The PDK used here is ASAP7 with modified .lib files: the timing, capacitance and power values were changed, while the .lef, .gds and wire RC files are unchanged. All results below are for the modified .lib, and differ from what the original PDK gives.

### src/rtl/mul_sign_ctrl_pkg.sv
// -----------------------------------------------------------------------------
// mul_pkg
//   Shared definitions for the RV64M sign-control wrapper around the unsigned
//   start/done multiplier core.
//   - XLEN_DEFAULT : default operand/result width (product is 2*XLEN).
//   - F3_*         : funct3 encodings of the four multiply operations.
//   - state_t      : issue/retire FSM states.
//   - op_* helpers : per-operation signedness and half selection, so every
//                    consumer decodes funct3[1:0] the same way.
// -----------------------------------------------------------------------------
package mul_pkg;

  localparam int XLEN_DEFAULT = 64;

  localparam logic [2:0] F3_MUL    = 3'b000;
  localparam logic [2:0] F3_MULH   = 3'b001;
  localparam logic [2:0] F3_MULHSU = 3'b010;
  localparam logic [2:0] F3_MULHU  = 3'b011;

  typedef enum logic [2:0] {
    IDLE  = 3'd0,
    START = 3'd1,
    WAIT  = 3'd2,
    FIX   = 3'd3,
    OUT   = 3'd4
  } state_t;

  // rs1 is treated as signed for MULH and MULHSU.
  function automatic logic op_signed_a(input logic [1:0] op);
    return (op == F3_MULH[1:0]) || (op == F3_MULHSU[1:0]);
  endfunction

  // rs2 is treated as signed only for MULH.
  function automatic logic op_signed_b(input logic [1:0] op);
    return (op == F3_MULH[1:0]);
  endfunction

  // MUL returns the low half; every other op returns the high half.
  function automatic logic op_high_half(input logic [1:0] op);
    return (op != F3_MUL[1:0]);
  endfunction

endpackage

### src/rtl/mul_sign_ctrl_if.sv
// -----------------------------------------------------------------------------
// mul_sign_ctrl_if
//   Bundles both sides of the sign-control stage:
//   - execute side : in_valid/in_ready/funct3/rs1/rs2 (operation in),
//                    out_valid/out_ready/result (selected product half out).
//   - core side    : mul_start/mul_a/mul_b (operand magnitudes out),
//                    mul_done/mul_p (unsigned 2*XLEN product in).
//   Modports:
//   - slave  : the sign-control block itself.
//   - master : whatever surrounds it (execute stage plus multiplier core).
// -----------------------------------------------------------------------------
interface mul_sign_ctrl_if #(
  parameter int XLEN = mul_pkg::XLEN_DEFAULT
);

  logic              in_valid;
  logic              in_ready;
  logic [2:0]        funct3;
  logic [XLEN-1:0]   rs1;
  logic [XLEN-1:0]   rs2;
  logic              out_valid;
  logic              out_ready;
  logic [XLEN-1:0]   result;
  logic              mul_start;
  logic [XLEN-1:0]   mul_a;
  logic [XLEN-1:0]   mul_b;
  logic              mul_done;
  logic [2*XLEN-1:0] mul_p;

  modport slave (
    input  in_valid, funct3, rs1, rs2, out_ready, mul_done, mul_p,
    output in_ready, out_valid, result, mul_start, mul_a, mul_b
  );

  modport master (
    output in_valid, funct3, rs1, rs2, out_ready, mul_done, mul_p,
    input  in_ready, out_valid, result, mul_start, mul_a, mul_b
  );

endinterface

### src/rtl/mul_sign_ctrl_cond_neg.sv
// -----------------------------------------------------------------------------
// mul_cond_neg
//   Combinational conditional two's-complement negate of a W-bit value.
//   Ports:
//   - din  : value to (optionally) negate.
//   - neg  : 1 -> dout = -din, 0 -> dout = din.
//   - dout : result, same width as din.
//   -0 is 0 and -(2^(W-1)) is 2^(W-1) when read as unsigned, so the operand
//   magnitude path needs no special cases.
// -----------------------------------------------------------------------------
module mul_cond_neg #(
  parameter int W = 64
) (
  input  logic [W-1:0] din,
  input  logic         neg,
  output logic [W-1:0] dout
);

  logic [W-1:0] inv;

  // Invert every bit when negating, then add neg as the +1 carry-in.
  genvar gi;
  generate
    for (gi = 0; gi < W; gi++) begin : g_inv
      assign inv[gi] = din[gi] ^ neg;
    end
  endgenerate

  assign dout = inv + {{(W-1){1'b0}}, neg};

endmodule

### src/rtl/mul_sign_ctrl.sv
// -----------------------------------------------------------------------------
// mul_sign_ctrl
//   Issue/retire stage around an unsigned start/done multiplier core for
//   RV64M MUL, MULH, MULHSU and MULHU.
//   Ports:
//   - clk   : clock, all state updates on the rising edge.
//   - rst_n : asynchronous active-low reset; drops any in-flight operation.
//   - bus   : mul_sign_ctrl_if.slave (execute handshake + core interface).
//   Flow: IDLE (accept, form magnitudes) -> START (one-cycle mul_start)
//         -> WAIT (capture mul_p on mul_done) -> FIX (sign-correct, select
//         half) -> OUT (hold result until out_ready) -> IDLE.
//   Optional build macro MUL_REUSE_EN: remembers the last operands, their
//   signedness and the corrected product; a matching operation skips the core
//   (IDLE -> FIX) and is answered from the stored product.
// -----------------------------------------------------------------------------
module mul_sign_ctrl
  import mul_pkg::*;
#(
  parameter int XLEN = XLEN_DEFAULT
) (
  input  logic           clk,
  input  logic           rst_n,
  mul_sign_ctrl_if.slave bus
);

  localparam int PW = 2 * XLEN;

  state_t          state_reg;
  state_t          state_next;

  logic [1:0]      sgn_reg;      // funct3[1:0] of the operation in flight
  logic            neg_reg;      // product must be negated in FIX
  logic [XLEN-1:0] mul_a_reg;
  logic [XLEN-1:0] mul_b_reg;
  logic [PW-1:0]   p_raw_reg;    // unsigned product as delivered by the core
  logic [PW-1:0]   product_reg;  // sign-corrected product
  logic [XLEN-1:0] result_reg;

  logic            in_ready_c;
  logic            out_valid_c;
  logic            mul_start_c;

  // funct3[2] selects the divide group upstream and carries no meaning here.
  logic            unused_funct3_msb;
  assign unused_funct3_msb = bus.funct3[2];

  // ---------------------------------------------------------------------------
  // Operand magnitudes
  // ---------------------------------------------------------------------------
  logic [1:0]      sgn_in;
  logic            neg_a;
  logic            neg_b;
  logic [XLEN-1:0] mag_a;
  logic [XLEN-1:0] mag_b;

  assign sgn_in = bus.funct3[1:0];
  assign neg_a  = op_signed_a(sgn_in) & bus.rs1[XLEN-1];
  assign neg_b  = op_signed_b(sgn_in) & bus.rs2[XLEN-1];

  mul_cond_neg #(.W(XLEN)) u_neg_a (
    .din  (bus.rs1),
    .neg  (neg_a),
    .dout (mag_a)
  );

  mul_cond_neg #(.W(XLEN)) u_neg_b (
    .din  (bus.rs2),
    .neg  (neg_b),
    .dout (mag_b)
  );

  // ---------------------------------------------------------------------------
  // Product sign correction
  // ---------------------------------------------------------------------------
  logic [PW-1:0]   p_fixed;
  logic [PW-1:0]   fix_prod;
  logic            use_stored;

  mul_cond_neg #(.W(PW)) u_neg_p (
    .din  (p_raw_reg),
    .neg  (neg_reg),
    .dout (p_fixed)
  );

  // A reuse hit takes the already-corrected product; it must not be negated again.
  assign fix_prod = use_stored ? product_reg : p_fixed;

  logic accept;
  logic hit;

  assign accept = (state_reg == IDLE) & bus.in_valid;

  // ---------------------------------------------------------------------------
  // Optional result reuse
  // ---------------------------------------------------------------------------
`ifdef MUL_REUSE_EN
  logic [XLEN-1:0] last_rs1_reg;
  logic [XLEN-1:0] last_rs2_reg;
  logic [1:0]      last_sgn_reg;
  logic            hit_valid_reg;
  logic            hit_reg;

  // The low half of the product does not depend on signedness, so a MUL can
  // be served by any stored product of the same operands.
  assign hit = hit_valid_reg
             & (bus.rs1 == last_rs1_reg)
             & (bus.rs2 == last_rs2_reg)
             & ((sgn_in == last_sgn_reg) | (sgn_in == F3_MUL[1:0]));

  assign use_stored = hit_reg;

  // product_reg doubles as the stored product: it is only rewritten in FIX,
  // and a hit rewrites it with its own value.
  always_ff @(posedge clk or negedge rst_n) begin
    if (!rst_n) begin
      last_rs1_reg  <= '0;
      last_rs2_reg  <= '0;
      last_sgn_reg  <= '0;
      hit_valid_reg <= 1'b0;
      hit_reg       <= 1'b0;
    end else begin
      if (accept) begin
        hit_reg <= hit;
      end
      if (accept && !hit) begin
        last_rs1_reg  <= bus.rs1;
        last_rs2_reg  <= bus.rs2;
        last_sgn_reg  <= sgn_in;
        hit_valid_reg <= 1'b0;
      end
      if ((state_reg == FIX) && !hit_reg) begin
        hit_valid_reg <= 1'b1;
      end
    end
  end
`else
  assign hit        = 1'b0;
  assign use_stored = 1'b0;
`endif

  // ---------------------------------------------------------------------------
  // FSM: state register
  // ---------------------------------------------------------------------------
  always_ff @(posedge clk or negedge rst_n) begin
    if (!rst_n) begin
      state_reg <= IDLE;
    end else begin
      state_reg <= state_next;
    end
  end

  // ---------------------------------------------------------------------------
  // FSM: next state and handshake outputs
  // ---------------------------------------------------------------------------
  always_comb begin
    state_next  = state_reg;
    in_ready_c  = 1'b0;
    out_valid_c = 1'b0;
    mul_start_c = 1'b0;
    unique case (state_reg)
      IDLE: begin
        in_ready_c = 1'b1;
        if (bus.in_valid) begin
          state_next = hit ? FIX : START;
        end
      end
      START: begin
        mul_start_c = 1'b1;
        state_next  = WAIT;
      end
      WAIT: begin
        // mul_done is only meaningful here; a stale pulse elsewhere is dropped.
        if (bus.mul_done) begin
          state_next = FIX;
        end
      end
      FIX: begin
        state_next = OUT;
      end
      OUT: begin
        out_valid_c = 1'b1;
        if (bus.out_ready) begin
          state_next = IDLE;
        end
      end
      default: begin
        state_next = IDLE;
      end
    endcase
  end

  // ---------------------------------------------------------------------------
  // Datapath registers
  // ---------------------------------------------------------------------------
  always_ff @(posedge clk or negedge rst_n) begin
    if (!rst_n) begin
      sgn_reg     <= '0;
      neg_reg     <= 1'b0;
      mul_a_reg   <= '0;
      mul_b_reg   <= '0;
      p_raw_reg   <= '0;
      product_reg <= '0;
      result_reg  <= '0;
    end else begin
      if (accept) begin
        sgn_reg <= sgn_in;
      end
      // Core operands only move for operations that actually use the core,
      // so they stay stable from START until after mul_done.
      if (accept && !hit) begin
        neg_reg   <= neg_a ^ neg_b;
        mul_a_reg <= mag_a;
        mul_b_reg <= mag_b;
      end
      if ((state_reg == WAIT) && bus.mul_done) begin
        p_raw_reg <= bus.mul_p;
      end
      if (state_reg == FIX) begin
        product_reg <= fix_prod;
        result_reg  <= op_high_half(sgn_reg) ? fix_prod[PW-1:XLEN]
                                             : fix_prod[XLEN-1:0];
      end
    end
  end

  assign bus.in_ready  = in_ready_c;
  assign bus.out_valid = out_valid_c;
  assign bus.mul_start = mul_start_c;
  assign bus.mul_a     = mul_a_reg;
  assign bus.mul_b     = mul_b_reg;
  assign bus.result    = result_reg;

endmodule

### src/flat_wrapper.sv
// flat-port wrapper written by rule: the top's interface ports become plain ports
module mul_sign_ctrl_flat import mul_pkg::*;
#(
  parameter int XLEN = XLEN_DEFAULT
)
  (clk, rst_n, bus_in_valid, bus_funct3, bus_rs1, bus_rs2, bus_out_ready, bus_mul_done, bus_mul_p, bus_in_ready, bus_out_valid, bus_result, bus_mul_start, bus_mul_a, bus_mul_b);
  mul_sign_ctrl_if #(.XLEN(XLEN)) bus_i ();
  input  logic clk;
  input  logic rst_n;
  input wire logic [$bits(bus_i.in_valid)-1:0] bus_in_valid;
  input wire logic [$bits(bus_i.funct3)-1:0] bus_funct3;
  input wire logic [$bits(bus_i.rs1)-1:0] bus_rs1;
  input wire logic [$bits(bus_i.rs2)-1:0] bus_rs2;
  input wire logic [$bits(bus_i.out_ready)-1:0] bus_out_ready;
  input wire logic [$bits(bus_i.mul_done)-1:0] bus_mul_done;
  input wire logic [$bits(bus_i.mul_p)-1:0] bus_mul_p;
  output wire logic [$bits(bus_i.in_ready)-1:0] bus_in_ready;
  output wire logic [$bits(bus_i.out_valid)-1:0] bus_out_valid;
  output wire logic [$bits(bus_i.result)-1:0] bus_result;
  output wire logic [$bits(bus_i.mul_start)-1:0] bus_mul_start;
  output wire logic [$bits(bus_i.mul_a)-1:0] bus_mul_a;
  output wire logic [$bits(bus_i.mul_b)-1:0] bus_mul_b;
  assign bus_i.in_valid = bus_in_valid;
  assign bus_i.funct3 = bus_funct3;
  assign bus_i.rs1 = bus_rs1;
  assign bus_i.rs2 = bus_rs2;
  assign bus_i.out_ready = bus_out_ready;
  assign bus_i.mul_done = bus_mul_done;
  assign bus_i.mul_p = bus_mul_p;
  assign bus_in_ready = bus_i.in_ready;
  assign bus_out_valid = bus_i.out_valid;
  assign bus_result = bus_i.result;
  assign bus_mul_start = bus_i.mul_start;
  assign bus_mul_a = bus_i.mul_a;
  assign bus_mul_b = bus_i.mul_b;
  mul_sign_ctrl #(.XLEN(XLEN)) u_core (.clk(clk), .rst_n(rst_n), .bus(bus_i));
endmodule
### config.mk
export PLATFORM = asap7
export DESIGN_NAME = mul_sign_ctrl_flat
export DESIGN_NICKNAME = d
export VERILOG_FILES = /design/src/rtl/mul_sign_ctrl_pkg.sv /design/src/rtl/mul_sign_ctrl_if.sv /design/src/rtl/mul_sign_ctrl_cond_neg.sv /design/src/rtl/mul_sign_ctrl.sv /design/src/flat_wrapper.sv
export SDC_FILE = /design/constraint.sdc
export NUM_CORES = 1
export LEC_CHECK = 0
export ABC_CLOCK_PERIOD_IN_PS = 640
export BC_NLDM_LIB_FILES = /design/modified/asap7sc7p5t_AO_RVT_FF_nldm_211120.lib /design/modified/asap7sc7p5t_INVBUF_RVT_FF_nldm_220122.lib /design/modified/asap7sc7p5t_OA_RVT_FF_nldm_211120.lib /design/modified/asap7sc7p5t_SIMPLE_RVT_FF_nldm_211120.lib /design/modified/asap7sc7p5t_SEQ_RVT_FF_nldm_220123.lib
export BUFFER_PORTS_ARGS = -buffer_cell BUFx2_ASAP7_75t_R
export CAP_MARGIN = 15
export CORE_MARGIN = 3
export CORE_UTILIZATION = 30
export CORNER = BC
export DETAILED_ROUTE_END_ITERATION = 16
export GPL_ROUTABILITY_DRIVEN = 0
export PLACE_DENSITY = 0.51
export SLEW_MARGIN = 20
export SYNTH_ARGS = -nofsm -noshare
export SYNTH_HDL_FRONTEND = slang
export SYNTH_SLANG_ARGS = --single-unit
### constraint.sdc
# times in ps, capacitances in fF
create_clock -name clk -period 640 [get_ports clk]
set_clock_uncertainty 5 [all_clocks]
set_input_delay 96 -clock clk [delete_from_list [all_inputs] [get_ports clk]]
set_output_delay 96 -clock clk [all_outputs]
set_load 1 [all_outputs]
### asap7_excerpts/config.mk
# Excerpt of asap7/config.mk
# The design's config.mk overrides what is set with ?=.
export DONT_USE_CELLS          = *x1p*_ASAP7* *xp*_ASAP7*
export DONT_USE_CELLS          += SDF* ICG*
export IO_PLACER_H             ?= M4
export IO_PLACER_V             ?= M5
export MIN_ROUTING_LAYER       ?= M2
export MIN_CLK_ROUTING_LAYER   ?= M4
export MAX_ROUTING_LAYER       ?= M7
### asap7_excerpts/tech.lef
# Excerpt of asap7/lef/asap7_tech_1x_201209.lef
LAYER M2
  TYPE ROUTING ;
  DIRECTION HORIZONTAL ;
  WIDTH 0.018 ;
  PITCH 0.045 0.036 ;
END M2
LAYER M3
  TYPE ROUTING ;
  DIRECTION VERTICAL ;
  PITCH 0.036 ;
  WIDTH 0.018 ;
END M3
LAYER M4
  TYPE ROUTING ;
  DIRECTION HORIZONTAL ;
  PITCH 0.048 ;
  WIDTH 0.024 ;
END M4
LAYER M5
  TYPE ROUTING ;
  DIRECTION VERTICAL ;
  PITCH 0.048 ;
  WIDTH 0.024 ;
END M5
LAYER M6
  TYPE ROUTING ;
  DIRECTION HORIZONTAL ;
  PITCH 0.064 ;
  WIDTH 0.032 ;
END M6
LAYER M7
  TYPE ROUTING ;
  DIRECTION VERTICAL ;
  PITCH 0.064 ;
  WIDTH 0.032 ;
  TYPE ROUTING ;
  DIRECTION VERTICAL ;
END M7
# Excerpt of asap7/lef/asap7sc7p5t_28_R_1x_220121a.lef
SITE asap7sc7p5t
  CLASS CORE ;
  SIZE 0.054 BY 0.270 ;
END asap7sc7p5t
### asap7_excerpts/setRC.tcl
# Excerpt of asap7/setRC.tcl
# Resistance in kohm and capacitance in fF, per um of wire. Final timing uses extracted values instead.
set_layer_rc -layer M2 -resistance 4.62311E-02 -capacitance 1.84542E-01
set_layer_rc -layer M3 -resistance 3.63251E-02 -capacitance 1.53955E-01
set_layer_rc -layer M4 -resistance 2.03083E-02 -capacitance 1.89434E-01
set_layer_rc -layer M5 -resistance 1.93005E-02 -capacitance 1.71593E-01
set_layer_rc -layer M6 -resistance 1.18619E-02 -capacitance 1.76146E-01
set_layer_rc -layer M7 -resistance 1.25311E-02 -capacitance 1.47030E-01
set_wire_rc -signal -resistance 3.23151E-02 -capacitance 1.73323E-01
set_wire_rc -clock -resistance 5.13971E-02 -capacitance 1.44549E-01
### asap7_excerpts/modified/cells.lib
/* modified .lib (not the original values) */
/* Excerpt of the modified library that the flow read. It holds, for a selection of cell families,
   the type with the most instances after synthesis of the first run. It also covers part of the
   worst setup path after synthesis of the first run. Delay tables are given for some arcs of that
   path, cut to the rows and columns near its slews and loads. The other tables are samples, cut to
   their first index points. All files have the units and conditions of the first. Other cells,
   attributes and tables are omitted. */
/* /design/modified/asap7sc7p5t_AO_RVT_FF_nldm_211120.lib (modified) */
library (asap7sc7p5t_AO_RVT_FF_nldm_211120) {
  delay_model : table_lookup;
  capacitive_load_unit (1,ff);
  leakage_power_unit : "1pW";
  time_unit : "1ps";
  voltage_unit : "1V";
  input_threshold_pct_fall : 50;
  input_threshold_pct_rise : 50;
  nom_voltage : 0.77;
  output_threshold_pct_fall : 50;
  output_threshold_pct_rise : 50;
  slew_lower_threshold_pct_fall : 10;
  slew_lower_threshold_pct_rise : 10;
  slew_upper_threshold_pct_fall : 90;
  slew_upper_threshold_pct_rise : 90;
  lu_table_template (delay_template_7x7_x1) {
    variable_1 : input_net_transition;
    variable_2 : total_output_net_capacitance;
  }
  power_lut_template (power_template_7x7_x1) {
    variable_1 : input_transition_time;
    variable_2 : total_output_net_capacitance;
  }
  cell (AO21x1_ASAP7_75t_R) {
    area : 0.08748;
    leakage_power () {
      value : 56.5904;
    }
    pin (Y) {
      direction : output;
      function : "(A1 * A2) + (B)";
      internal_power () {
        related_pin : "B";
        when : "(!A1 * !A2)";
        rise_power (power_template_7x7_x1) {
          index_1 ("5, 10");
          index_2 ("0.72, 1.44");
          values ( \
            "0.0871941, 0.0912961", \
            "0.0830074, 0.0863828" \
          );
        }
      }
    }
    pin (A1) {
      direction : input;
      capacitance : 0.508407;
    }
    pin (A2) {
      direction : input;
      capacitance : 0.520022;
    }
    pin (B) {
      direction : input;
      capacitance : 0.52026;
    }
  }
  cell (AO21x2_ASAP7_75t_R) {
    area : 0.10206;
    pin (Y) {
      direction : output;
      function : "(A1 * A2) + (B)";
      timing () {
        related_pin : "A2";
        timing_sense : positive_unate;
        timing_type : combinational;
        cell_rise (delay_template_7x7_x1) {
          index_1 ("5, 10");
          index_2 ("1.44, 2.88, 5.76");
          values ( \
            "25.6193, 29.9266, 37.3291", \
            "28.1787, 32.418, 39.8621" \
          );
        }
      }
    }
    pin (A1) {
      direction : input;
      capacitance : 0.508101;
    }
    pin (A2) {
      direction : input;
      capacitance : 0.521158;
    }
    pin (B) {
      direction : input;
      capacitance : 0.521365;
    }
  }
}
/* /design/modified/asap7sc7p5t_INVBUF_RVT_FF_nldm_220122.lib (modified) */
library (asap7sc7p5t_INVBUF_RVT_FF_nldm_211120) {
  lu_table_template (delay_template_7x7_x1) {
    variable_1 : input_net_transition;
    variable_2 : total_output_net_capacitance;
  }
  cell (BUFx2_ASAP7_75t_R) {
    area : 0.0729;
    leakage_power () {
      value : 63.4944;
    }
    pin (Y) {
      direction : output;
      function : "A";
    }
    pin (A) {
      direction : input;
      capacitance : 0.496256;
    }
  }
  cell (BUFx3_ASAP7_75t_R) {
    area : 0.08748;
    pin (Y) {
      direction : output;
      function : "A";
      timing () {
        related_pin : "A";
        timing_sense : positive_unate;
        timing_type : combinational;
        cell_fall (delay_template_7x7_x1) {
          index_1 ("10, 20, 40");
          index_2 ("2.88, 5.76");
          values ( \
            "22.9472, 26.9845", \
            "27.5371, 31.582", \
            "34.5583, 38.7826" \
          );
        }
      }
    }
    pin (A) {
      direction : input;
      capacitance : 0.596421;
    }
  }
  cell (INVx1_ASAP7_75t_R) {
    area : 0.04374;
    leakage_power () {
      value : 17.9389;
    }
    pin (Y) {
      direction : output;
      function : "!A";
      timing () {
        related_pin : "A";
        timing_sense : negative_unate;
        timing_type : combinational;
        cell_rise (delay_template_7x7_x1) {
          index_1 ("5, 10");
          index_2 ("0.72, 1.44, 2.88");
          values ( \
            "7.36173, 10.1609, 15.6422", \
            "9.45669, 12.5445, 18.0011" \
          );
        }
      }
    }
    pin (A) {
      direction : input;
      capacitance : 0.574321;
    }
  }
}
/* /design/modified/asap7sc7p5t_OA_RVT_FF_nldm_211120.lib (modified) */
library (asap7sc7p5t_OA_RVT_FF_nldm_211120) {
  lu_table_template (delay_template_7x7_x1) {
    variable_1 : input_net_transition;
    variable_2 : total_output_net_capacitance;
  }
  cell (OA21x2_ASAP7_75t_R) {
    area : 0.10206;
    leakage_power () {
      value : 130.232;
    }
    pin (Y) {
      direction : output;
      function : "(A1 * B) + (A2 * B)";
      timing () {
        related_pin : "A1";
        timing_sense : positive_unate;
        timing_type : combinational;
        cell_rise (delay_template_7x7_x1) {
          index_1 ("5, 10");
          index_2 ("1.44, 2.88");
          values ( \
            "22.2499, 25.85", \
            "24.329, 27.9298" \
          );
        }
      }
    }
    pin (A1) {
      direction : input;
      capacitance : 0.575072;
    }
    pin (A2) {
      direction : input;
      capacitance : 0.603096;
    }
    pin (B) {
      direction : input;
      capacitance : 0.591779;
    }
  }
}
/* /design/modified/asap7sc7p5t_SIMPLE_RVT_FF_nldm_211120.lib (modified) */
library (asap7sc7p5t_SIMPLE_RVT_FF_nldm_250407) {
  lu_table_template (delay_template_7x7) {
    variable_1 : input_net_transition;
    variable_2 : total_output_net_capacitance;
  }
  power_lut_template (power_template_7x7) {
    variable_1 : input_transition_time;
    variable_2 : total_output_net_capacitance;
  }
  cell (AND2x2_ASAP7_75t_R) {
    area : 0.08748;
    cell_leakage_power : 53.0059;
    leakage_power () {
      value : 53.0059;
    }
    pin (Y) {
      direction : output;
      function : "(A * B)";
    }
    pin (A) {
      direction : input;
      capacitance : 0.497664;
    }
    pin (B) {
      direction : input;
      capacitance : 0.50777;
    }
  }
  cell (AND5x1_ASAP7_75t_R) {
    area : 0.11664;
    pin (Y) {
      direction : output;
      function : "(A * B * C * D * E)";
      timing () {
        related_pin : "C";
        timing_sense : positive_unate;
        timing_type : combinational;
        cell_rise (delay_template_7x7) {
          index_1 ("80, 160");
          index_2 ("5.76, 11.52");
          values ( \
            "72.0671, 94.7572", \
            "80.4726, 103.188" \
          );
        }
      }
    }
    pin (A) {
      direction : input;
      capacitance : 0.497887;
    }
    pin (B) {
      direction : input;
      capacitance : 0.458514;
    }
    pin (C) {
      direction : input;
      capacitance : 0.457271;
    }
    pin (D) {
      direction : input;
      capacitance : 0.456988;
    }
    pin (E) {
      direction : input;
      capacitance : 0.493156;
    }
  }
  cell (NAND2x1_ASAP7_75t_R) {
    area : 0.08748;
    cell_leakage_power : 83.9762;
    leakage_power () {
      value : 83.9762;
    }
    pin (Y) {
      direction : output;
      function : "(!A) + (!B)";
      timing () {
        related_pin : "A";
        timing_sense : negative_unate;
        timing_type : combinational;
        cell_rise (delay_template_7x7) {
          index_1 ("5, 10");
          index_2 ("0.72, 1.44");
          values ( \
            "14.1915, 17.8557", \
            "17.191, 20.877" \
          );
        }
      }
    }
    pin (A) {
      direction : input;
      capacitance : 0.949502;
    }
    pin (B) {
      direction : input;
      capacitance : 0.950884;
    }
  }
  cell (NOR2x1_ASAP7_75t_R) {
    area : 0.08748;
    cell_leakage_power : 31.1936;
    leakage_power () {
      value : 31.1936;
    }
    pin (Y) {
      direction : output;
      function : "(!A * !B)";
      timing () {
        related_pin : "A";
        timing_sense : negative_unate;
        timing_type : combinational;
        cell_rise (delay_template_7x7) {
          index_1 ("5, 10, 20");
          index_2 ("0.72, 1.44, 2.88");
          values ( \
            "8.78647, 11.2328, 16.0174", \
            "10.3647, 12.8891, 17.6977", \
            "12.398, 15.4077, 20.7508" \
          );
        }
      }
    }
    pin (A) {
      direction : input;
      capacitance : 1.08944;
    }
    pin (B) {
      direction : input;
      capacitance : 1.10419;
    }
  }
  cell (OR3x1_ASAP7_75t_R) {
    area : 0.08748;
    cell_leakage_power : 55.3331;
    leakage_power () {
      value : 55.3331;
    }
    pin (Y) {
      direction : output;
      function : "(A) + (B) + (C)";
    }
    pin (A) {
      direction : input;
      capacitance : 0.549104;
    }
    pin (B) {
      direction : input;
      capacitance : 0.515077;
    }
    pin (C) {
      direction : input;
      capacitance : 0.542865;
    }
  }
  cell (OR4x1_ASAP7_75t_R) {
    area : 0.10206;
    pin (Y) {
      direction : output;
      function : "(A) + (B) + (C) + (D)";
      timing () {
        related_pin : "C";
        timing_sense : positive_unate;
        timing_type : combinational;
        cell_fall (delay_template_7x7) {
          index_1 ("5, 10, 20");
          index_2 ("0.72, 1.44");
          values ( \
            "30.2633, 33.751", \
            "31.3443, 34.8159", \
            "33.4824, 36.9496" \
          );
        }
      }
    }
    pin (A) {
      direction : input;
      capacitance : 0.551821;
    }
    pin (B) {
      direction : input;
      capacitance : 0.515462;
    }
    pin (C) {
      direction : input;
      capacitance : 0.514361;
    }
    pin (D) {
      direction : input;
      capacitance : 0.529572;
    }
  }
  cell (OR4x2_ASAP7_75t_R) {
    area : 0.11664;
    pin (Y) {
      direction : output;
      function : "(A) + (B) + (C) + (D)";
      timing () {
        related_pin : "C";
        timing_sense : positive_unate;
        timing_type : combinational;
        cell_fall (delay_template_7x7) {
          index_1 ("20, 40, 80");
          index_2 ("2.88, 5.76");
          values ( \
            "44.8265, 51.173", \
            "48.9207, 55.2774", \
            "55.5281, 62.1054" \
          );
        }
      }
    }
    pin (A) {
      direction : input;
      capacitance : 0.551841;
    }
    pin (B) {
      direction : input;
      capacitance : 0.515735;
    }
    pin (C) {
      direction : input;
      capacitance : 0.513814;
    }
    pin (D) {
      direction : input;
      capacitance : 0.528961;
    }
  }
  cell (TIEHIx1_ASAP7_75t_R) {
    area : 0.04374;
    cell_leakage_power : 1.02052;
    leakage_power () {
      value : 1.02052;
    }
    pin (H) {
      direction : output;
      function : "1";
    }
  }
  cell (XNOR2x2_ASAP7_75t_R) {
    area : 0.16038;
    cell_leakage_power : 115.774;
    leakage_power () {
      value : 115.774;
    }
    pin (Y) {
      direction : output;
      function : "(A * B) + (!A * !B)";
      timing () {
        related_pin : "B";
        timing_sense : non_unate;
        timing_type : combinational;
        cell_rise (delay_template_7x7) {
          index_1 ("20, 40");
          index_2 ("1.44, 2.88");
          values ( \
            "29.5026, 32.2429", \
            "33.8606, 36.6037" \
          );
        }
      }
      internal_power () {
        related_pin : "B";
        rise_power (power_template_7x7) {
          index_1 ("5, 10, 20");
          index_2 ("1.44, 2.88");
          values ( \
            "0.820006, 0.832947", \
            "0.812173, 0.824339", \
            "0.807424, 0.819834" \
          );
        }
      }
    }
    pin (A) {
      direction : input;
      capacitance : 1.10388;
    }
    pin (B) {
      direction : input;
      capacitance : 1.03463;
    }
  }
}
/* /design/modified/asap7sc7p5t_SEQ_RVT_FF_nldm_220123.lib (modified) */
library (asap7sc7p5t_SEQ_RVT_FF_nldm_220123) {
  lu_table_template (delay_template_7x7) {
    variable_1 : input_net_transition;
    variable_2 : total_output_net_capacitance;
  }
  power_lut_template (passive_power_template_7x1) {
    variable_1 : input_transition_time;
  }
  cell (DFFASRHQNx1_ASAP7_75t_R) {
    area : 0.37908;
    leakage_power () {
      value : 104.869;
    }
    pin (QN) {
      direction : output;
      function : "IQN";
      timing () {
        related_pin : "CLK";
        timing_sense : non_unate;
        timing_type : rising_edge;
        cell_rise (delay_template_7x7) {
          index_1 ("5, 10, 20");
          index_2 ("0.72, 1.44, 2.88");
          values ( \
            "45.8104, 50.19, 57.4187", \
            "47.6892, 52.0812, 59.3134", \
            "51.0468, 55.4394, 62.671" \
          );
        }
      }
    }
    pin (CLK) {
      direction : input;
      capacitance : 0.503152;
      internal_power () {
        when : "(!D * !RESETN * !SETN * !QN)";
        rise_power (passive_power_template_7x1) {
          index_1 ("5, 10, 20");
          values ( \
            "0.257565, 0.253838, 0.250228" \
          );
        }
      }
    }
    pin (D) {
      direction : input;
      capacitance : 0.623429;
    }
    pin (RESETN) {
      direction : input;
      capacitance : 0.802909;
    }
    pin (SETN) {
      direction : input;
      capacitance : 1.16446;
    }
    ff (IQN,IQNN) {
      clear : "!SETN";
      clocked_on : "CLK";
      next_state : "!D";
      preset : "!RESETN";
    }
  }
}
The following results are with the modified .lib, not the original.
---- Use of the excerpt's cells after synthesis of the first run ----
cells by type
  cell type         number  total area (µm²)
  INVx1             377     16.490
  XNOR2x2           338     54.208
  DFFASRHQNx1       326     123.580
  AO21x1            323     28.256
  BUFx2             261     19.027
  AND2x2            215     18.808
  NOR2x1            202     17.671
  OR3x1             154     13.472
  OR4x1             109     11.125
  NAND2x1           109     9.535
  OA21x2            75      7.654
  AND5x1            61      7.115
  BUFx3             13      1.137
  OR4x2             1       0.117
  AO21x2            1       0.102
  TIEHIx1           1       0.044
  other types (27)  761     97.336
  total             3,327   425.678

---- Slew, load and delay along the worst setup path after synthesis of the first run ----
No wires, ideal clock.
start of the path
  path kind ............................... input -> register
  input arrival ........................... 96.0 ps
arcs
  cell type  arc    edge in and out  input slew (ps)  load capacitance (fF)  arc delay (ps)
  BUFx3      A->Y   rise->rise       0.0              4.18                   19.5
  XNOR2x2    A->Y   rise->fall       17.2             1.62                   33.7
  BUFx3      A->Y   fall->fall       11.0             5.32                   26.8
  OR4x1      C->Y   fall->fall       18.0             0.38                   31.4
  AO22x1     B2->Y  fall->fall       10.0             2.91                   42.4
  OR4x2      C->Y   fall->fall       31.4             3.68                   48.9
  AOI211x1   C->Y   fall->rise       22.0             4.95                   50.4
  AND5x1     C->Y   rise->rise       84.8             1.03                   54.0
  XNOR2x2    B->Y   rise->rise       21.5             0.52                   28.1
  AO21x2     A2->Y  rise->rise       7.8              0.62                   24.6
at the end point
  arrival ................................. 455.9 ps
  required time ........................... 616.3 ps
  setup slack ............................. 160.5 ps

The following results are with the modified .lib, not the original.
==> results of run 1 <==
[kinds of logic (layout without fill, tap and decap cells)]
family	after synthesis	after routing	synth area share, %
AND/OR/NAND/NOR	1230	1230	27.7
AO/OA/AOI/OAI	682	682	18.2
buffers and inverters	653	1064	8.66
XOR/XNOR	435	435	16.4
flip-flops	326	326	29.0
other	1	326	0.0103
[cells in the mapped netlist (all sizes together)]
master     number
OR5           124
AO222          10
OA211          25
NAND3          19
AO211           4
AND3          118
OAI22           1
AO22           36
NOR3           13
XNOR2         338
AO32           18
AOI211         10
AOI221          2
AND5           61
OA22           16
BUF           275
OA31           12
OA222          29
NAND2         110
INV           378
AOI21          29
AND4           70
AND2          215
AO31           10
OR4           110
AO21          324
OR2            34
DFFASRHQN     326
AO221          19
TIEHI           1
XOR2           97
OAI21          31
OR3           154
AOI22          31
OA21           75
NOR2          202
[per-layer routing]
layer / GRT usage [%] / wire length (um) / up-vias
M1: - / - / 12700
M2: 19.7 / 5570 / 19800
M3: 17.2 / 6860 / 2138
M4: 4.46 / 1860 / 319
M5: 2.23 / 655 / 6
M6: 0 / 4 / 2
M7: 0 / 0 / -
[area by class of cell]
| cell class | count | area (um2) |
|---|---|---|
| clock buffers | 32 | 8.14 |
| clock inverters | 12 | 2.11 |
| fillers | 7170 | 913 |
| inverters | 378 | 16.6 |
| multi-input cells | 2347 | 265 |
| flip-flops and latches | 326 | 124 |
| well taps | 346 | 10.1 |
| tie cells | 326 | 14.3 |
| repair buffers | 642 | 48.8 |
[where the power goes]
group	leakage (nW)	switching (mW)	internal, mW
registers	20.9	0.459	1.02
clock network	6.42	0.317	0.242
logic	173	1.76	1.47
total	200	2.53	2.74
[worst paths after layout]
kind	to	from	cells past startpoint	slack [ps]
hold / removal	u_core.state_reg[2]	bus_out_ready	3	12
hold reg to reg	u_core.bus.result[1]	u_core.bus.result[1]	1	45
max in group asynchronous	u_core.bus.mul_a[59]	rst_n	5	431
min in group asynchronous	u_core.p_raw_reg[3]	rst_n	3	19
setup / recovery	u_core.bus.result[53]	u_core.neg_reg	10	101
setup reg to reg	u_core.bus.result[53]	u_core.neg_reg	10	101
[critical path: cells and delay by family, from the launching register on]
kind,cells,cell delay [ps]
buffers and inverters,3,146
AO/OA/AOI/OAI,3,119
flip-flops,1,62
AND/OR/NAND/NOR,4,167
[through the flow]
stage	util, %	instances	instance area, um2	hold WS (ps)	worst slack [ps]
2_1_floorplan	-	3652	440	41.8	160
3_3_place_gp	33.4	4234	469	43.9	27.7
3_5_place_dp	33.4	4234	469	44.2	31.3
4_1_cts	34.8	4407	489	3.72	105
5_1_grt	34.9	4409	489	8.43	82.0
6_report	34.9	4409	489	11.9	101
==> results.json, run 1 <==
{
  "yosysSeqAreaShare_pct": 29.0,
  "die_w_um": 43.7,
  "synth_top_area_share_pct": 29.0,
  "die_h_um": 43.7,
  "crit_path_cell_trace": "BUFx6f > BUFx6f > BUFx6f > OR5x1 > AO222x2 > OR5x1 > OR5x1 > AND3x1 > AO21x1 > OA22x2",
  "grt_pass1_wl_um": 20600,
  "via_per_inst": 7.93,
  "drt_iter0_drc": 896,
  "dp_hpwl_um": 12000,
  "syn_to_final_growth_pct": 14.9,
  "maxCapViolations": 0,
  "htreeDepth": 1,
  "clk_latency_ps": 118,
  "slew_headroom_pct": 35.5,
  "cts_max_path_buffers": 3,
  "tightest_slew_ps": 206,
  "die-area_mm2": 0.00191,
  "grt_setup_unrepaired": "false",
  "yosysUniqueCellTypes": 43,
  "p_total_mw": 5.27,
  "num_io_pins": 459,
  "port-buffer-count": 457,
  "required_ps": 739,
  "timing.fmax_ghz": 1.85,
  "critPathLaunchType": "flip-flop",
  "synthesis.area_um2": 426,
  "slowest_delay_ps": 63,
  "hold_path.class": "input pin to flip-flop",
  "finalMaxSlewViolations": 0,
  "cts_tree": "built",
  "nets": 4309,
  "yosys_warnings": 1,
  "drive_gt1_share_pct": 38.4,
  "crit_type": "flip-flop to flip-flop",
  "postSynthAreaPerCell_um2": 0.128,
  "timing.final.crit_share_pct": 84.3,
  "synth_top_cell_by_area": "DFFASRHQNx1",
  "final_hold_viol_count": 0,
  "largest_register_ffs": 128,
  "drtAntennaViolNets": 0,
  "wl_per_cell_um": 3.39,
  "grtUsageTotal_pct": 8.91,
  "num_vias": 35000,
  "p_leak_nw": 200,
  "crit_path_end_kind": "flip-flop",
  "cts-buffers-inserted": 24,
  "postCtsSetupRepairBufs": 0,
  "synthTopCellsByArea": "DFFASRHQNx1, XNOR2x2, AO21x1, BUFx2, AND2x2",
  "cts_resized": 0,
  "coreArea_mm2": 0.00140,
  "grt_max_degree": 81,
  "arrival_ps": 639,
  "crit_fanout": 48,
  "period_minus_slack_ps": 539,
  "overflow": 0,
  "status": "complete, no violations",
  "final_common_cell": "BUFx2",
  "finalSetupTns_ps": 0,
  "cts_root_buf": "BUFx8",
  "drt_pass1_iterations": 5,
  "cts.sinks": 326,
  "drt-total-wl_um": 15000,
  "setup_viol": 0,
  "syn_inst": 3327,
  "clkTransAtPathRegs_ps": 19,
  "diodes": 0,
  "ir_drop_uv": 4530,
  "final_cell_mix": "BUFx2, INVx1, XNOR2x2",
  "drc": 0,
  "p_per_area_mw_per_mm2": 10800,
  "start_util_pct": 30.4,
  "yosys_register_bits": 326,
  "worst_path_max_delay_cell": "AO222x2",
  "ctsHoldBuffers": 129,
  "rows": 138,
  "grt_pass1_vias": 30200
}
(Power assumes the default switching activity.)
==> run 2: changes to the inputs <==
Settings changed: ABC_CLOCK_PERIOD_IN_PS 640 to 480, PLACE_DENSITY 0.51 to 0.53.
Clock period 640 ps to 480 ps, I/O delays scaled along.
The following results are with the modified .lib, not the original.
==> run 2 against run 1 <==
Effect of this change:
- count of clock-buffer cells in the layout decreased by 4
- register-to-register slack got worse by 99 ps
- sequential power increased by 30%
- non-clock buffer count increased by 352
- flip-flop and latch count unchanged
- largest power group unchanged
- power increased by 38%
- fmax increased by 13%
- largest cell class unchanged
- clock power increased by 34%
- core utilization increased by 2.3 points
==> results.json, run 2 (synthesized netlist as in run 1, its figures left out) <==
{
  "status": "complete, no violations",
  "p_leak_nw": 223,
  "setup_viol": 0,
  "overflow": 0,
  "htreeDepth": 1,
  "dp_hpwl_um": 12400,
  "final_util_pct": 37.2,
  "crit_path_cell_trace": "BUFx6f > BUFx12f > XOR2x2 > NAND2x1 > AO211x2 > OR4x1 > OR5x1 > XNOR2x2 > OA211x2 > AOI21x1",
  "cts-buffers-inserted": 24,
  "via_per_inst": 7.72,
  "r2r_cells": 10,
  "dp_cells": 4409,
  "final_hold_viol_count": 0,
  "die-area_mm2": 0.00191,
  "arrival_ps": 564,
  "hold_path.class": "input pin to flip-flop",
  "p_total_mw": 7.29,
  "slew_headroom_pct": 31.8,
  "crit_path_end_kind": "flip-flop",
  "port-buffer-count": 457,
  "finalSetupTns_ps": 0,
  "maxCapViolations": 0,
  "worst_slack_ps": 1.20,
  "cts.sinks": 326,
  "slowest_delay_ps": 67,
  "required_ps": 565,
  "crit_type": "flip-flop to flip-flop",
  "drive_gt1_share_pct": 43.7,
  "num-fill-cells": 7250,
  "final_cell_mix": "BUFx2, INVx1, XNOR2x2",
  "wl_per_cell_um": 3.22,
  "grt_setup_unrepaired": "true",
  "crit_fanout": 22,
  "grt_use_m2_pct": 20.3,
  "clkTransAtPathRegs_ps": 19,
  "syn_to_final_growth_pct": 22.5,
  "drc": 0,
  "p_per_area_mw_per_mm2": 14000,
  "cts_root_buf": "BUFx8",
  "drt_iter0_drc": 805,
  "grt_pass1_wl_um": 21200,
  "cts_max_path_buffers": 3,
  "grt_busiest_layer": "M2",
  "dr_wl_m4_um": 1840,
  "drt_pass1_iterations": 5,
  "cts_tree": "built",
  "largest_register_ffs": 128,
  "rows": 138,
  "timing.final.crit_share_pct": 99.8,
  "crit_cells": 10,
  "timing.fmax_ghz": 2.09,
  "dp_slack_ps": 4.50,
  "drt-total-wl_um": 15300,
  "num_io_pins": 459,
  "nets": 4662,
  "layoutNonFillerInstCount": 4762,
  "critPathLaunchType": "flip-flop",
  "drt-m2-wl_um": 5730,
  "num_vias": 36800,
  "tightest_slew_ps": 218,
  "worst_path_max_delay_cell": "DFFASRHQNx1",
  "wl_m3_um": 7060,
  "grt_use_m4_pct": 4.05,
  "coreArea_mm2": 0.00140,
  "grt_use_m3_pct": 17.8,
  "drtAntennaViolNets": 0,
  "grt_max_degree": 79,
  "clk_latency_ps": 115,
  "finalMaxSlewViolations": 0,
  "diodes": 0,
  "critPathBufInv": 2,
  "final_common_cell": "BUFx2",
  "grt_pass1_vias": 31800,
  "die_h_um": 43.7,
  "die_w_um": 43.7,
  "hold_depth": 4,
  "crit_family": "simple AND/OR/NAND/NOR gates",
  "period_minus_slack_ps": 479,
  "grtUsageTotal_pct": 9.11,
  "start_util_pct": 30.4,
  "ir_drop_uv": 5290
}
## run 2: cell count changes in the layout (fill, tap and decap cells not counted), moves of 6 or more
cell     before  now
BUFx12f       0   10
BUFx3        40  192
AO22x2        0    6
BUFx6f       14   40
BUFx2       586  744
AO22x1       36   30
## run 2: worst register-to-register path: stages (launching register included)
cell         delay [ps]
DFFASRHQNx1          67
BUFx6f               39
BUFx12f              34
XOR2x2               46
NAND2x1              26
AO211x2              46
OR4x1                46
OR5x1                56
XNOR2x2              35
OA211x2              37
AOI21x1              20
## run 2: through the flow
step	hold slack (ps)	area (um2)
after global placement	43.9	486
after floorplan	41.8	440
after CTS	0.993	517
after global routing	4.17	521
after detailed placement	44.4	486
final	11.2	521
## run 2: final cells by class
| type | count | area (um2) | share of cell area (%) |
|---|---|---|---|
| Tie cell | 326 | 14.3 | 2.74 |
| Sequential cell | 326 | 124 | 23.7 |
| Timing Repair inverter | 1 | 0.0583 | 0.0112 |
| Clock buffer | 28 | 7.70 | 1.48 |
| Clock inverter | 16 | 2.67 | 0.512 |
| Timing Repair Buffer | 994 | 80.4 | 15.4 |
| Tap cell | 346 | 10.1 | 1.94 |
| Inverter | 378 | 16.6 | 3.18 |
| Multi-Input combinational cell | 2347 | 266 | 51.0 |
## run 2: path summary, 6_finish.rpt
kind                                 startpoint                    end  slack (ps)
max in group asynchronous                 rst_n   u_core.p_raw_reg[72]         321
setup / recovery                 u_core.neg_reg  u_core.bus.result[23]           1
hold / removal                       bus_rs2[4]    u_core.bus.mul_b[4]          11
setup reg to reg                 u_core.neg_reg  u_core.bus.result[23]           1
hold reg to reg            u_core.bus.result[1]   u_core.bus.result[1]          45
min in group asynchronous                 rst_n   u_core.p_raw_reg[76]          23
## run 2: metal layers
| layer | vias up | share of wire (%) |
|---|---|---|
| M2 | 20900 | 37 |
| M1 | 13400 | - |
| M5 | 4 | 4.5 |
| M7 | - | 0 |
| M3 | 2169 | 46 |
| M4 | 308 | 12 |
| M6 | 0 | 0.020 |
## run 2: what timing repair did
item | CTS | global route
resized for setup | 0 | 42
endpoints found under the setup margin | 0 | 34
hold endpoints to repair | 220 | 0
hold buffers | 288 | 0
setup buffers | 0 | 15
## run 2: report_power, final
part | total (mW) | switching, mW | internal (mW)
sequential | 1.93 | 0.568 | 1.37
clock | 0.750 | 0.436 | 0.313
combinational | 4.61 | 2.47 | 2.13
